File: src/rtl/alu_tx_pkg.sv
// Shared definitions for the ALU result serial transmitter.
// The frame-length constants cover both builds, with and without ALU_TX_PARITY_EN.
package alu_tx_pkg;

  typedef enum logic [2:0] {
    S_IDLE,
    S_START,
    S_DATA,
    S_PARITY,
    S_STOP
  } tx_state_t;

  localparam int unsigned DATA_BITS           = 8;
  localparam int unsigned FRAME_BITS_NOPARITY = 10;
  localparam int unsigned FRAME_BITS_PARITY   = 11;

  // Frame byte layout: flags in the upper nibble, ALU result in the lower nibble.
  function automatic logic [DATA_BITS-1:0] pack_frame(
    input logic [3:0] result,
    input logic       carry,
    input logic       overflow,
    input logic       zero,
    input logic       negative
  );
    return {negative, zero, overflow, carry, result};
  endfunction

endpackage

File: src/rtl/alu_tx_baud.sv
// Baud counter for alu_result_tx: counts 0..CLKS_PER_BIT-1 and emits a
// bit_end tick on the last count. The counter restarts on clear.
module alu_tx_baud #(
  parameter int unsigned CLKS_PER_BIT = 4
) (
  input  logic clk,
  input  logic rst,
  input  logic clear,
  output logic bit_end
);

  localparam int unsigned CW = $clog2(CLKS_PER_BIT) + 1;
  localparam logic [CW-1:0] LAST = CW'(CLKS_PER_BIT - 1);

  logic [CW-1:0] count;

  always_ff @(posedge clk) begin
    if (rst || clear || bit_end) begin
      count <= '0;
    end else begin
      count <= count + CW'(1);
    end
  end

  assign bit_end = (count == LAST);

endmodule

File: src/rtl/alu_result_tx.sv
// UART-style transmitter for one ALU result frame: start, D[0..7], optional
// even parity (ALU_TX_PARITY_EN), stop. Every output is registered.
module alu_result_tx
  import alu_tx_pkg::*;
#(
  parameter int unsigned CLKS_PER_BIT = 4
) (
  input  logic       clk,
  input  logic       rst,
  input  logic       start,
  input  logic [3:0] result,
  input  logic       carry,
  input  logic       overflow,
  input  logic       zero,
  input  logic       negative,
  output logic       tx,
  output logic       busy,
  output logic       done
);

  tx_state_t            state, state_next;
  logic [DATA_BITS-1:0] shreg, shreg_next;
  logic [2:0]           bit_idx, bit_idx_next, bit_idx_inc;
  logic                 tx_next, busy_next, done_next;
  logic                 bit_end, baud_clear;

  // Any state change restarts the bit timing.
  assign baud_clear = (state_next != state);

  alu_tx_baud #(
    .CLKS_PER_BIT(CLKS_PER_BIT)
  ) u_baud (
    .clk    (clk),
    .rst    (rst),
    .clear  (baud_clear),
    .bit_end(bit_end)
  );

  assign bit_idx_inc = bit_idx + 3'd1;

  // tx/busy/done are computed from the next state so they update on the
  // same edge as the state register.
  always_comb begin
    state_next   = state;
    shreg_next   = shreg;
    bit_idx_next = bit_idx;
    tx_next      = tx;
    busy_next    = busy;
    done_next    = 1'b0;
    case (state)
      S_IDLE: begin
        tx_next   = 1'b1;
        busy_next = 1'b0;
        if (start) begin
          state_next = S_START;
          shreg_next = pack_frame(result, carry, overflow, zero, negative);
          tx_next    = 1'b0;
          busy_next  = 1'b1;
        end
      end
      S_START: begin
        if (bit_end) begin
          state_next = S_DATA;
          tx_next    = shreg[bit_idx];
        end
      end
      S_DATA: begin
        if (bit_end) begin
          bit_idx_next = bit_idx_inc;
          if (bit_idx == 3'(DATA_BITS - 1)) begin
`ifdef ALU_TX_PARITY_EN
            state_next = S_PARITY;
            tx_next    = ^shreg;
`else
            state_next = S_STOP;
            tx_next    = 1'b1;
`endif
          end else begin
            tx_next = shreg[bit_idx_inc];
          end
        end
      end
`ifdef ALU_TX_PARITY_EN
      S_PARITY: begin
        if (bit_end) begin
          state_next = S_STOP;
          tx_next    = 1'b1;
        end
      end
`endif
      S_STOP: begin
        if (bit_end) begin
          state_next = S_IDLE;
          tx_next    = 1'b1;
          busy_next  = 1'b0;
          done_next  = 1'b1;
        end
      end
      default: begin
        state_next = S_IDLE;
        tx_next    = 1'b1;
        busy_next  = 1'b0;
      end
    endcase
  end

  always_ff @(posedge clk) begin
    if (rst) begin
      state   <= S_IDLE;
      shreg   <= '0;
      bit_idx <= '0;
      tx      <= 1'b1;
      busy    <= 1'b0;
      done    <= 1'b0;
    end else begin
      state   <= state_next;
      shreg   <= shreg_next;
      bit_idx <= bit_idx_next;
      tx      <= tx_next;
      busy    <= busy_next;
      done    <= done_next;
    end
  end

endmodule
File: config.mk
export PLATFORM = asap7
export DESIGN_NAME = alu_result_tx
export DESIGN_NICKNAME = d
export VERILOG_FILES = /design/src/rtl/alu_tx_pkg.sv /design/src/rtl/alu_tx_baud.sv /design/src/rtl/alu_result_tx.sv
export SDC_FILE = /design/constraint.sdc
export NUM_CORES = 1
export LEC_CHECK = 0
export ABC_AREA = 1
export BUFFER_PORTS_ARGS = -buffer_cell BUFx2_ASAP7_75t_R
export CORE_AREA = 2.5 2.5 7.4 8.8
export CORNER = TC
export DETAILED_ROUTE_END_ITERATION = 10
export DIE_AREA = 0 0 9.9 11.3
export PLACE_DENSITY = 0.78
export SYNTH_ARGS = -nofsm -noshare
export SYNTH_HDL_FRONTEND = slang
export SYNTH_SLANG_ARGS = --single-unit
File: constraint.sdc
# times in ps, capacitances in fF
create_clock -name clk -period 230 [get_ports clk]
set_input_delay 46 -clock clk [delete_from_list [all_inputs] [get_ports clk]]
set_output_delay 46 -clock clk [all_outputs]
set_load 1 [all_outputs]
Word level (Yosys, flattened, before mapping):

Index checks and enable logic that the tools add are counted.

* input port bits: 11
* memory bits (read-only): 0
* memories kept: 0
* output and inout bits: 3
* memory bits (writable): 0
* bits in latches: 0
* bits in registers: 20
* logic and storage cells: 51

* div/mod/pow operators: 0
* order comparisons: 2
* bitwise gates (word level): 2
* shift-type cells: 0
* $mul: 0
* add/sub/neg operators: 2
* equality and inequality tests: 9
* mux-type cells: 20
* reduce and logical (&&, ||, !) cells: 9

Operators by type and width (number)
* 2-to-1 mux 3 bit: 5
* one-hot mux 3 bit (4 select lines): 1
* 2-to-1 mux 1 bit: 10
* less-than comparator 3 x 4 -> 1 bit, second input constant: 2
* adder 3 x 1 -> 3 bit, second input constant: 2
* binary-select mux 1 bit (select 3 bit): 2
* equality test 3 x 2 -> 1 bit, second input constant: 2
* equality test 3 bit, second input constant: 2
* != test 2 x 1 -> 1 bit, second input constant: 3
* AND reduction 2 bit: 3
* one-hot mux 1 bit (4 select lines): 1
* OR reduction 2 bit: 2
* equality test 3 x 1 -> 1 bit, second input constant: 1
* zero test 3 bit: 1
* != test 3 bit: 1
* one-hot mux 1 bit (3 select lines): 1
* AND reduction 3 bit: 1
* logical OR 1 bit: 2
* NOT 1 bit: 2

Depth between registers and ports, before layout:

Gate-level depths: netlist of run 1.

* depth after elaboration: 7
* mapped depth: 9
* mapped depth without buffers: 8

Cells and area by module:

Synthesis of run 1 repeated with hierarchy kept, for this count alone.

* cells, all modules: 137
* area total of the unflattened synthesis: 17.598 µm²

By module, submodules not included
* alu_result_tx: area each 15.294 µm², times used 1, seq. area each 4.957 µm², cells an instance 123
* alu_tx_baud: area each 2.304 µm², times used 1, seq. area each 0.875 µm², cells an instance 14

Least setup slack after synthesis of run 1:

No wires, ideal clock.

* path type: register to register
* start: register state[1]
* end: register shreg[6]
* arrival time: 194.6 ps
* period minus slack after synthesis: 214.7 ps
* setup slack: 15.3 ps
* path buffers: 1
* setup time: 20.1 ps
* cell stages (with the launch flop): 6
* data required time: 209.9 ps
* path through: DFFHQNx1 > AND4x2 > INVx2 > BUFx3 > NAND2x1 > OA211x2

* cells in the longest elaborated chain, start to end: 2

Ends and longest elaborated chain
* start, declared: line alu_result_tx.sv:21 `tx_state_t state, state_next;`
* start signal, assigned: line alu_result_tx.sv:116 `state <= state_next;`
* zero test 3 bit: line alu_result_tx.sv:50 `case (state)`
* AND reduction 2 bit (no source line)
* end signal, assigned: line alu_result_tx.sv:117 `shreg <= shreg_next;`
* end, declared: line alu_result_tx.sv:22 `logic [DATA_BITS-1:0] shreg, shreg_next;`

No other way between the ends.
A chain may end at the register's enable or synchronous reset.

Final worst setup path of run 1:

* start: register state[1]
* end: register tx

* cells in the longest elaborated chain, start to end: 3
* elaborated cells on any way between the ends: 9
* those cells by class: 6 x eq/ne; 1 x mux; 2 x reduce/logical

Ends and longest elaborated chain
* equality test 3 x 1 -> 1 bit (tied with other cells): line alu_result_tx.sv:50
* != test 2 x 1 -> 1 bit (no source line)
* AND reduction 3 bit (no source line)
* end signal, assigned: line alu_result_tx.sv:119 `tx <= tx_next;`
* end, declared: line alu_result_tx.sv:16 `output logic tx,`

Several ways; a longest one is shown, not always the timed one.

==> results.md, run 1 <==
STA:
- The slew of the pin with the lowest slew margin is between 60 and 70 ps.
- Summed over all failing endpoints, the final setup total negative slack is 0 ps.
- Counting I/O delays and the setup requirement, the final critical path takes 221 ps.
- The normalized max-slew margin is 0.795.
- The fmax is around 4500 MHz.
- The final number of max-transition violations was 0.
- Dividing the final minimum period by the clock period gives 0.962.
- Between clock sinks in the finished design, the worst skew comes to just under 4 ps.
- Setup repair after global routing left no endpoint under its margin.
- The worst hold-check slack is 8.12 ps.
- The final number of setup-violating endpoints is 0.
- The final hold violation count is 0.

Final layout:
- The area growth from synthesis to layout is 16.0%.
- The final non-filler cell total is between 150 and 200.
- The net count of the finished layout is 165.
- Once layout is complete, the utilization of the core stands at 0.657.
- In the final layout, the share of cells above drive strength 1 is 0.421.
- Leaving out fill and tap cells, the most frequent cells in the layout are INVx1_ASAP7_75t_R (21), DFFHQNx1_ASAP7_75t_R (20), OA21x2_ASAP7_75t_R (18).
- The commonest non-fill, non-tap cell in the layout is INVx1_ASAP7_75t_R.
- The number of antenna diodes in the final layout is 0.

Floorplan:
- The die covers 112 sq um.
- After floorplanning, the core was divided into 22 placement rows.
- The x dimension of the die is between 9 and 10 microns.
- The count of pins on the block boundary is 14.
- The floorplan step set the die height to 11.3 microns.
- The core area is approximately 29 sq um.
- For this configuration, the core starts out at a cell density of 0.566.

Status:
- The flow ran to the end, and the final reports show no timing, DRC or antenna violations.

Clocking:
- Clock tree synthesis found a total of 20 sinks.
- The latest clock arrival within the worst-skew pair is 46 ps.
- After clock tree synthesis, the setup repair step added 0 buffers.
- The clock root buffer is BUFx2_ASAP7_75t_R.
- In this run, CTS created clock tree buffers numbering 3.
- The clock-pin transition on the worst setup and hold timing paths is 33 ps.
- Buffers inserted to repair hold after CTS numbered 0.
- The clock tree from TritonCTS is built.
- In this run, post-CTS repair resized a total of 0 instances.
- The number of buffers on the longest clock path is 2.
- CTS built an H-tree with a depth of 1.

Yosys:
- The number of nets in the synthesized netlist is roughly 140.
- The cell area that synthesis handed to floorplanning was around 16 sq um.
- The number of library cell types mapped by synthesis is 25.
- The synthesized instance count is roughly 130.
- The share of the yosys chip area belonging to registers is 0.357.
- The count of yosys warnings during synthesis is 1.
- Counting flops and latches in the post-synthesis netlist gives 20.
- The average instance area after synthesis is 0.125 sq um.

Flow run:
- The number of max-cap violations is 0.

Pwr:
- The final total power is between 0.15 and 0.2 mW.
- The leakage power total is around 17 nW.
- The worst-case IR drop observed on VDD is ~4.4 mV.
- For this design the ratio of total power to cell area is between 10000 and 15000 nW/um^2.

GRT:
- The largest net degree at the start of global routing is 11.
- The number of global-route vias before repair came to ~1100.
- Global routing finished with a remaining overflow of 0.
- The first global-routing pass estimated ~470 microns of wire.
- The total track usage is 0.0322.

Route:
- The total detailed-routing wirelength is around 280 microns.
- In this run the remaining antenna-violating nets after routing total 0.
- For this run, design rule violations remaining after detail routing come to 0.
- In this run, the number of DRC markers left after iteration 0 of detailed routing was 3.
- The first detailed-routing pass took 2 iterations.
- The number of vias after detailed routing is between 1000 and 1500.
- The vias per cell is approximately 5.6.
- The detailed router put a total of 99 microns of wire on M2.
- In the detailed route, the total length drawn on M4 is around 22 microns.
- The M3 wire length is around 150 microns.
- The per-cell routed wire length is about 1.4 microns.

Hold path:
- In this run the worst hold path is classified as input port to register.
- The start point of the worst hold path is rst.

Setup path:
- Data on the critical path arrives at its endpoint at roughly 260 ps.
- The category of the worst setup path launch point is a register.
- The worst reg2reg path startpoint is state[1].
- The critical path launch point is state[1].
- The data required time at the worst endpoint is roughly 270 ps.
- The type of the worst setup path is register to register.
- The type of destination of the critical path is a register.
- The highest net fanout along the worst path is 4.

Placement:
- The placed wire-length estimate after detailed placement is roughly 230 microns.
- The number of buffers inserted by port buffering is 13.
- The last weighted congestion value of the routability-driven placer is 0.461.
- In this run, placement finished with an instance count of between 150 and 200.
cells in the mapped netlist:
| cell | count | area [sq um] |
|---|---|---|
| AND2x2_ASAP7_75t_R | 8 | 0.700 |
| AND2x4_ASAP7_75t_R | 1 | 0.146 |
| AND3x1_ASAP7_75t_R | 3 | 0.262 |
| AND3x4_ASAP7_75t_R | 1 | 0.204 |
| AND4x1_ASAP7_75t_R | 1 | 0.102 |
| AND4x2_ASAP7_75t_R | 1 | 0.117 |
| AO21x1_ASAP7_75t_R | 6 | 0.525 |
| AOI211x1_ASAP7_75t_R | 2 | 0.350 |
| AOI21x1_ASAP7_75t_R | 6 | 0.700 |
| BUFx12f_ASAP7_75t_R | 2 | 0.525 |
| BUFx2_ASAP7_75t_R | 1 | 0.0729 |
| BUFx3_ASAP7_75t_R | 1 | 0.0875 |
| DFFHQNx1_ASAP7_75t_R | 20 | 5.83 |
| INVx1_ASAP7_75t_R | 21 | 0.919 |
| INVx2_ASAP7_75t_R | 3 | 0.175 |
| NAND2x1_ASAP7_75t_R | 10 | 0.875 |
| NAND2x2_ASAP7_75t_R | 1 | 0.146 |
| NOR2x1_ASAP7_75t_R | 7 | 0.612 |
| NOR2x2_ASAP7_75t_R | 2 | 0.292 |
| OA211x2_ASAP7_75t_R | 2 | 0.233 |
| OA21x2_ASAP7_75t_R | 18 | 1.84 |
| OAI21x1_ASAP7_75t_R | 9 | 1.05 |
| OR3x1_ASAP7_75t_R | 3 | 0.262 |
| XNOR2x2_ASAP7_75t_R | 1 | 0.160 |
| XOR2x2_ASAP7_75t_R | 1 | 0.160 |
per-stage QoR:
stage | worst slack, ps | cell area (sq um)
2_1_floorplan | 15.3 | 16.3
3_3_place_gp | 11.7 | 18.7
3_5_place_dp | 9.19 | 18.7
4_1_cts | 9.76 | 19.0
5_1_grt | 1.74 | 19.0
6_report | 8.75 | 19.0
report_power, final:
part	leakage [nW]	internal, mW	switching [mW]
clock	0.205	0.0137	0.0299
combinational	12.5	0.0208	0.0186
sequential	4.47	0.110	0.00492
logic make-up (layout without fill, tap and decap cells):
group           Yosys count  after routing  share of synthesized area
compound gates           43             43                      0.287
simple gates             38             38                      0.227
buf+inv                  28             49                      0.109
flops                    20             20                      0.357
xor+xnor                  2              2                     0.0196
sequential cells by signal, summed over array words and instances, names as in the netlist:
name	flops
shreg	8
bit_idx	3
state	3
u_baud.count	3
busy	1
done	1
tx	1
critical path, stage by stage, from the launching register on:
cell and delay, ps:
DFFHQNx1_ASAP7_75t_R 70, INVx1_ASAP7_75t_R 22, AND3x4_ASAP7_75t_R 33, NOR2x1_ASAP7_75t_R 17
AO21x1_ASAP7_75t_R 31, OA21x2_ASAP7_75t_R 26, NAND2x1_ASAP7_75t_R 12
path summary, 6_finish.rpt:
path | slack (ps) | depth (start not counted) | to
setup / recovery | 9 | 6 | tx
hold / removal | 8 | 2 | busy
setup reg to reg | 9 | 6 | tx
hold reg to reg | 66 | 2 | busy
per-layer routing:
metal,up-vias,GRT usage,part of all wire
M1,465,-,-
M2,575,0.0608,0.35
M3,47,0.0702,0.52
M4,14,0.0112,0.078
M5,0,0.0133,0.050
M6,0,0,0
M7,-,0,0
layout make-up:
cell class	count	area (sq um)
well taps	44	1.28
clock buffers	3	0.219
fillers	154	9.91
inverters	24	1.09
flip-flops and latches	20	5.83
multi-input cells	83	8.73
repair buffers	22	1.79
Power figures use the tool's default switching activity.
==> run 2: changes to the inputs <==
- CORE_AREA: 2.5 2.5 7.4 8.8 -> 2.5 2.5 7.7 9.1
- DIE_AREA: 0 0 9.9 11.3 -> 0 0 10.2 11.6
- PLACE_DENSITY: 0.78 -> 0.74
- clock period: 230 -> 189 ps (I/O delays scaled with it)
==> results.md, run 2 (synthesized netlist as in run 1, its figures left out) <==
Pwr:
- The leakage power total is 23.0 nW (was 17.2 nW).
- The peak supply drop is 7.91 mV (was 4.45 mV).
- The final total power was 0.256 mW (was 0.198 mW).
- The cell area power density came to 11800 nW/um^2 (was 10500 nW/um^2).

GRT:
- The global route total overflow is 0 (unchanged).
- The largest net degree at the start of global routing is 16 (was 11).
- The number of global-route vias before repair was 1163 (was 1081).
- The total track usage was 0.0317 (was 0.0322).
- The global-route wire length before repair is 491 microns (was 470 microns).

Route:
- The total detailed-routing wirelength is 303 microns (was 282 microns).
- The violation count after the first detailed-routing iteration came to 27 (was 3).
- The M2 routed wirelength after detailed routing was 112 microns (was 99 microns).
- The M3 wire length is 158 microns (was 146 microns).
- The number of iterations in the first detailed-routing pass is 2 (unchanged).
- The per-cell routed wire length is 1.35 microns (was 1.44 microns).
- The number of DRC violations after detailed routing came to 0 (unchanged).
- The vias per cell is 5.16 (was 5.62).
- The total M4 wirelength after detailed routing is 20 microns (was 22 microns).
- The remaining number of nets flagged by the antenna check after routing came to 0 (unchanged).
- The number of vias after detailed routing is 1161 (was 1101).

STA:
- The final number of setup-violating endpoints is 19 (was 0).
- The fmax was 4640 MHz (was 4520 MHz).
- The post-route fraction of the period consumed by the critical path is 1.14 (was 0.962).
- The worst clock skew on the final layout is 4.74 ps (was 3.93 ps).
- The final number of max-transition violations came to 0 (unchanged).
- The final worst slack is -26.5 ps (was 8.75 ps).
- The worst hold-check slack is 6.70 ps (was 8.12 ps).
- The slew of the pin with the lowest slew margin was 49.8 ps (was 65.5 ps).
- The normalized max-slew margin is 0.844 (was 0.795).
- The sum of negative setup slack is -333 ps (was 0 ps).
- Unrepaired setup endpoints after global routing: true (was false).
- The time the worst path needs with I/O delays and setup is 216 ps (was 221 ps).
- The final hold violation count is 0 (unchanged).

Final layout:
- The fraction of final layout cells sized beyond drive strength 1 came to 0.520 (was 0.421).
- The footprint of the multi-input gates is 8.79 sq um (was 8.73 sq um).
- Most used cells in the layout excluding fill and tap cells: BUFx3_ASAP7_75t_R (28), INVx1_ASAP7_75t_R (20), DFFHQNx1_ASAP7_75t_R (20) (was INVx1_ASAP7_75t_R (21), DFFHQNx1_ASAP7_75t_R (20), OA21x2_ASAP7_75t_R (18)).
- The count of antenna diodes in the layout is 0 (unchanged).
- The net count of the finished layout is 191 (was 165).
- The commonest non-fill, non-tap cell in the layout is BUFx3_ASAP7_75t_R (was INVx1_ASAP7_75t_R).
- The final core area utilization was 0.682 (was 0.657).
- The flip-flop count of the largest register, all copies and words added came to 8 (unchanged).
- The number of fillers in the final layout is 168 (was 154).
- The area taken by flip-flops and latches is 5.83 sq um (unchanged).
- The synthesis-to-layout area growth was 32.9% (was 16.0%).
- The final non-filler cell total is 225 (was 196).
- The register ranked first by flip-flop count is shreg (unchanged).

Status:
- The checks that failed: setup timing.
- Result of the run: finished, violations left (was completed).

Clocking:
- The number of clock sinks is 20 (unchanged).
- The clock-pin transition on the worst setup and hold timing paths is 37 ps (was 33 ps).
- The clock tree from TritonCTS is built (unchanged).
- The clock root buffer is BUFx2_ASAP7_75t_R (unchanged).
- The latest clock arrival within the worst-skew pair came to 48 ps (was 46 ps).
- The number of levels the H-tree was split into is 1 (unchanged).
- The total clock buffers created by CTS came to 3 (unchanged).
- The number of buffers on the longest clock path is 2 (unchanged).

Setup path:
- The category of cells accounting for the largest share of critical-path delay is simple AND/OR/NAND/NOR gates (was flip-flops).
- The data required time at the worst endpoint was 228 ps (was 268 ps).
- The type of the worst setup path is register to register (unchanged).
- The arrival time of the worst setup path was 255 ps (was 259 ps).
- The highest net fanout along the worst path is 4 (unchanged).
- The buffers plus inverters on the worst setup path is 2 (was 1).
- Critical-path cell list: INVx1 -> AND3x4 -> AND2x4 -> INVx2 -> OR3x1 -> AOI21x1 (was INVx1 -> AND3x4 -> NOR2x1 -> AO21x1 -> OA21x2 -> NAND2x1).
- The type of destination of the critical path is a register (unchanged).
- The category of the worst setup path launch point is a register (unchanged).
- The highest-delay cell along the critical path is DFFHQNx1_ASAP7_75t_R (unchanged).
- The stage delay of the slowest cell on the critical path was 69 ps (was 70 ps).

Placement:
- The placed wire-length estimate after detailed placement is 240 microns (was 233 microns).
- The last weighted congestion value of the routability-driven placer came to 0.466 (was 0.461).
- The number of buffers inserted by port buffering is 13 (unchanged).
- The cell count after placement came to 208 (was 193).

Hold path:
- The worst hold-check path type was input port to register (unchanged).

Floorplan:
- The initial standard-cell utilization of the core is 0.513 (was 0.566).
- The count of pins on the block boundary is 14 (unchanged).
- The number of core rows is 23 (was 22).
- The core area came to 31.9 sq um (was 28.9 sq um).
- The x dimension of the die is 10.2 microns (was 9.90 microns).
- The vertical die dimension is 11.6 microns (was 11.3 microns).
- The die footprint is 118 sq um (was 112 sq um).

Flow run:
- The number of max-cap violations is 0 (unchanged).
## run 2: per-layer routing
layer / vias to the layer above / track usage / part of all wire
M5: 0 / 0.0108 / 0.040
M1: 518 / - / -
M6: 0 / 0 / 0
M4: 12 / 0.0108 / 0.066
M2: 594 / 0.0619 / 0.37
M3: 37 / 0.0686 / 0.52
M7: - / 0 / 0
## run 2: layout make-up
class | count | area share
well taps | 46 | 0.0617
clock buffers | 3 | 0.0101
clock inverters | 1 | 0.00336
multi-input cells | 83 | 0.405
flip-flops and latches | 20 | 0.268
repair buffers | 48 | 0.200
inverters | 24 | 0.0517
## run 2: through the flow
stage / setup slack (ps) / area, sq um
floorplan: -21.7 / 16.5
global placement: -23.0 / 20.2
detailed placement: -25.7 / 20.2
CTS: -25.2 / 21.3
global route: -34.0 / 21.7
finish: -26.5 / 21.7
## run 2: repair_timing
action,4_1_cts,5_1_grt
endpoints found under the setup margin,18,20
endpoints found under the hold margin,2,0
cloned,0,0
resized for setup,2,1
pin swaps,16,17
setup buffers,7,5
hold buffers,1,0
## run 2: final timing paths
kind	start	endpoint	slack (ps)	cells after the start
setup / recovery	state[1]	state[2]	-27	6
hold / removal	negative	shreg[7]	7	2
setup reg to reg	state[1]	state[2]	-27	6
hold reg to reg	busy	busy	64	2
## run 2: power breakdown
group | switching, mW | internal [mW] | total (mW)
Clock | 0.0408 | 0.0187 | 0.0595
Sequential | 0.00550 | 0.134 | 0.139
Combinational | 0.0250 | 0.0316 | 0.0565
Total | 0.0713 | 0.184 | 0.256
==> run 3: changes to the inputs <==
- CORE_AREA: 2.5 2.5 7.7 9.1 -> 1 1 6.2 7.6
- CTS_CLUSTER_DIAMETER: not set -> 20
- DIE_AREA: 0 0 10.2 11.6 -> 0 0 7.2 8.6
- REMOVE_ABC_BUFFERS: not set -> 1
==> results.md, run 3 (synthesized netlist as in run 1, its figures left out) <==
Setup path:
- Critical-path cell list: BUFx3 -> AND4x2 -> BUFx4f -> OA21x2 -> OA21x2 (was INVx1 -> AND3x4 -> AND2x4 -> INVx2 -> OR3x1 -> AOI21x1).
- The type of destination of the critical path is a register (unchanged).
- The highest net fanout along the worst path came to 8 (was 4).
- The capture instance of the worst register-to-register path was shreg[1] (was state[2]).
- The arrival time of the worst setup path is 249 ps (was 255 ps).
- The category of the worst setup path launch point is a register (unchanged).
- The highest-delay cell along the critical path is DFFHQNx1_ASAP7_75t_R (unchanged).
- The depth of the worst register-to-register path is 5 (was 6).
- The type of the worst setup path is register to register (unchanged).
- The worst reg2reg path startpoint is state[1] (unchanged).
- Counting stages on the worst path, the most repeated cell is OA21x2_ASAP7_75t_R.
- The data required time at the worst endpoint is 225 ps (was 228 ps).
- The slack of the worst reg-to-reg path was -24 ps (was -27 ps).
- The stage delay of the slowest cell on the critical path is 67 ps (was 69 ps).
- The buffers plus inverters on the worst setup path is 2 (unchanged).
- The category of cells accounting for the largest share of critical-path delay was flip-flops (was simple AND/OR/NAND/NOR gates).

Hold path:
- The sink of the worst hold path is shreg[7] (unchanged).
- The worst hold-check path type is input port to register (unchanged).
- The cell depth of the worst min-delay path is 2 (unchanged).
- The start point of the worst hold path was negative (unchanged).

Clocking:
- The latest clock arrival within the worst-skew pair is 48 ps (about the same).
- The clock root buffer is BUFx2_ASAP7_75t_R (unchanged).
- The clock tree from TritonCTS is built (unchanged).
- The clock-pin transition on the worst setup and hold timing paths was 36 ps (was 37 ps).
- The number of levels the H-tree was split into is 1 (unchanged).
- The total clock buffers created by CTS is 3 (unchanged).
- The number of clock sinks is 20 (unchanged).
- The number of buffers on the longest clock path was 2 (unchanged).

Floorplan:
- The number of core rows is 24 (was 23).
- The initial standard-cell utilization of the core was 0.492 (was 0.513).
- The die footprint came to 61.9 sq um (was 118 sq um).
- The x dimension of the die is 7.20 microns (was 10.2 microns).
- The vertical die dimension came to 8.60 microns (was 11.6 microns).
- The core area was 33.2 sq um (was 31.9 sq um).
- The count of pins on the block boundary is 14 (unchanged).

STA:
- The slew of the pin with the lowest slew margin is 47.8 ps (was 49.8 ps).
- The post-route fraction of the period consumed by the critical path was 1.13 (was 1.14).
- The time the worst path needs with I/O delays and setup is 213 ps (was 216 ps).
- The final worst slack was -24.0 ps (was -26.5 ps).
- The final number of setup-violating endpoints is 19 (unchanged).
- The final hold violation count is 0 (unchanged).
- Unrepaired setup endpoints after global routing: true (unchanged).
- The final number of max-transition violations was 0 (unchanged).
- The fmax is 4700 MHz (was 4640 MHz).
- The normalized max-slew margin is 0.851 (was 0.844).
- The worst hold-check slack came to 7.85 ps (was 6.70 ps).
- The worst clock skew on the final layout is 4.32 ps (was 4.74 ps).

Route:
- The M3 wire length is 158 microns (unchanged).
- The M2 routed wirelength after detailed routing is 102 microns (was 112 microns).
- The total detailed-routing wirelength was 285 microns (was 303 microns).
- The per-cell routed wire length came to 1.28 microns (was 1.35 microns).
- The total M4 wirelength after detailed routing is 13 microns (was 20 microns).
- The violation count after the first detailed-routing iteration came to 16 (was 27).
- The remaining number of nets flagged by the antenna check after routing was 0 (unchanged).
- The number of DRC violations after detailed routing is 0 (unchanged).
- The vias per cell is 5.35 (was 5.16).
- The highest metal layer with signal wires is M5 (unchanged).
- The number of vias after detailed routing was 1187 (was 1161).
- The number of iterations in the first detailed-routing pass is 2 (unchanged).

Placement:
- The last weighted congestion value of the routability-driven placer is 0.482 (was 0.466).
- The worst slack after detailed placement is -25.6 ps (was -25.7 ps).
- The placed wire-length estimate after detailed placement is 228 microns (was 240 microns).
- The total cell area at the placement stage is 20.2 sq um (about the same).
- The number of buffers inserted by port buffering is 13 (unchanged).

Final layout:
- Most used cells in the layout excluding fill and tap cells: BUFx3_ASAP7_75t_R (25), INVx1_ASAP7_75t_R (19), DFFHQNx1_ASAP7_75t_R (19) (was BUFx3_ASAP7_75t_R (28), INVx1_ASAP7_75t_R (20), DFFHQNx1_ASAP7_75t_R (20)).
- The number of fillers in the final layout is 171 (was 168).
- The final core area utilization is 0.640 (was 0.682).
- The flip-flop count of the largest register, all copies and words added was 8 (unchanged).
- The register ranked first by flip-flop count is shreg (unchanged).
- The net count of the finished layout is 186 (was 191).
- The cell area after layout came to 21.3 sq um (was 21.7 sq um).
- The area taken by flip-flops and latches came to 5.85 sq um (was 5.83 sq um).
- The synthesis-to-layout area growth came to 30.2% (was 32.9%).
- The fraction of final layout cells sized beyond drive strength 1 is 0.511 (was 0.520).
- The commonest non-fill, non-tap cell in the layout is BUFx3_ASAP7_75t_R (unchanged).
- The footprint of the multi-input gates is 8.79 sq um (unchanged).
- The count of antenna diodes in the layout was 0 (unchanged).

Pwr:
- The leakage power total is 21.8 nW (was 23.0 nW).
- The peak supply drop was 4.67 mV (was 7.91 mV).
- The cell area power density is 12200 nW/um^2 (was 11800 nW/um^2).
- The final total power was 0.261 mW (was 0.256 mW).

GRT:
- The number of global-route vias before repair is 1236 (was 1163).
- The total track usage is 0.0598 (was 0.0317).
- The largest net degree at the start of global routing is 16 (unchanged).
- The global route total overflow came to 0 (unchanged).
- The global-route wire length before repair is 486 microns (was 491 microns).

Flow run:
- The number of max-cap violations is 0 (unchanged).

Status:
- Result of the run: finished, violations left (unchanged).
- Violations in the final reports: setup timing (unchanged).
-- run 3: cell count changes in the layout (fill, tap and decap cells not counted) --
cell,change
AND2x2_ASAP7_75t_R,-1
AND2x4_ASAP7_75t_R,+1
BUFx3_ASAP7_75t_R,-3
BUFx4f_ASAP7_75t_R,+2
BUFx6f_ASAP7_75t_R,-3
DFFHQNx1_ASAP7_75t_R,-1
DFFHQNx2_ASAP7_75t_R,+1
INVx1_ASAP7_75t_R,-1
NOR2x1_ASAP7_75t_R,+1
NOR2x2_ASAP7_75t_R,-1
-- run 3: repair_timing --
| item | in CTS | in global routing |
|---|---|---|
| setup endpoints to repair | 19 | 19 |
| setup buffers | 3 | 2 |
| hold buffers | 1 | 0 |
| endpoints found under the hold margin | 2 | 0 |
| resized for setup | 7 | 2 |
| pin swaps | 12 | 12 |
-- run 3: final cells by class --
cell class                      count  area share
Multi-Input combinational cell     83       0.413
Sequential cell                    20       0.275
Timing Repair Buffer               43       0.177
Tap cell                           48      0.0658
Inverter                           24      0.0541
Clock buffer                        4      0.0158
-- run 3: how the worst max path moves through the flow --
stage | startpoint | end | slack [ps] | cells past startpoint
finish | state[1] | shreg[1] | -24 | 5
global route | state[2] | u_baud.count[1] | -30 | 6
CTS | u_baud.count[0] | tx | -23 | 7
detailed placement | state[2] | tx | -26 | 6
global placement | state[2] | tx | -23 | 6
floorplan | bit_idx[0] | tx | -40 | 7
-- run 3: through the flow --
step	instances	TNS, ps
floorplan	127	-232
global placement	212	-281
detailed placement	212	-310
CTS	220	-332
global route	222	-441
finish	222	-351
-- run 3: metal layers --
layer | GRT usage | vias to the layer above
M4 | 0.0117 | 15
M3 | 0.133 | 40
M1 | - | 508
M5 | 0.0244 | 0
M6 | 0 | 0
M7 | 0 | -
M2 | 0.117 | 624
-- run 3: power breakdown --
part | internal, mW | switching, mW | leakage [nW] | total (mW)
clock | 0.0261 | 0.0396 | 0.341 | 0.0656
sequential | 0.134 | 0.00579 | 4.53 | 0.140
combinational | 0.0306 | 0.0246 | 17.0 | 0.0552
total | 0.191 | 0.0700 | 21.8 | 0.261
-- run 3: worst reg2reg max path: stages, from the launching register on --
cell	delay, ps
DFFHQNx1_ASAP7_75t_R	67
BUFx3_ASAP7_75t_R	24
AND4x2_ASAP7_75t_R	40
BUFx4f_ASAP7_75t_R	26
OA21x2_ASAP7_75t_R	24
OA21x2_ASAP7_75t_R	21
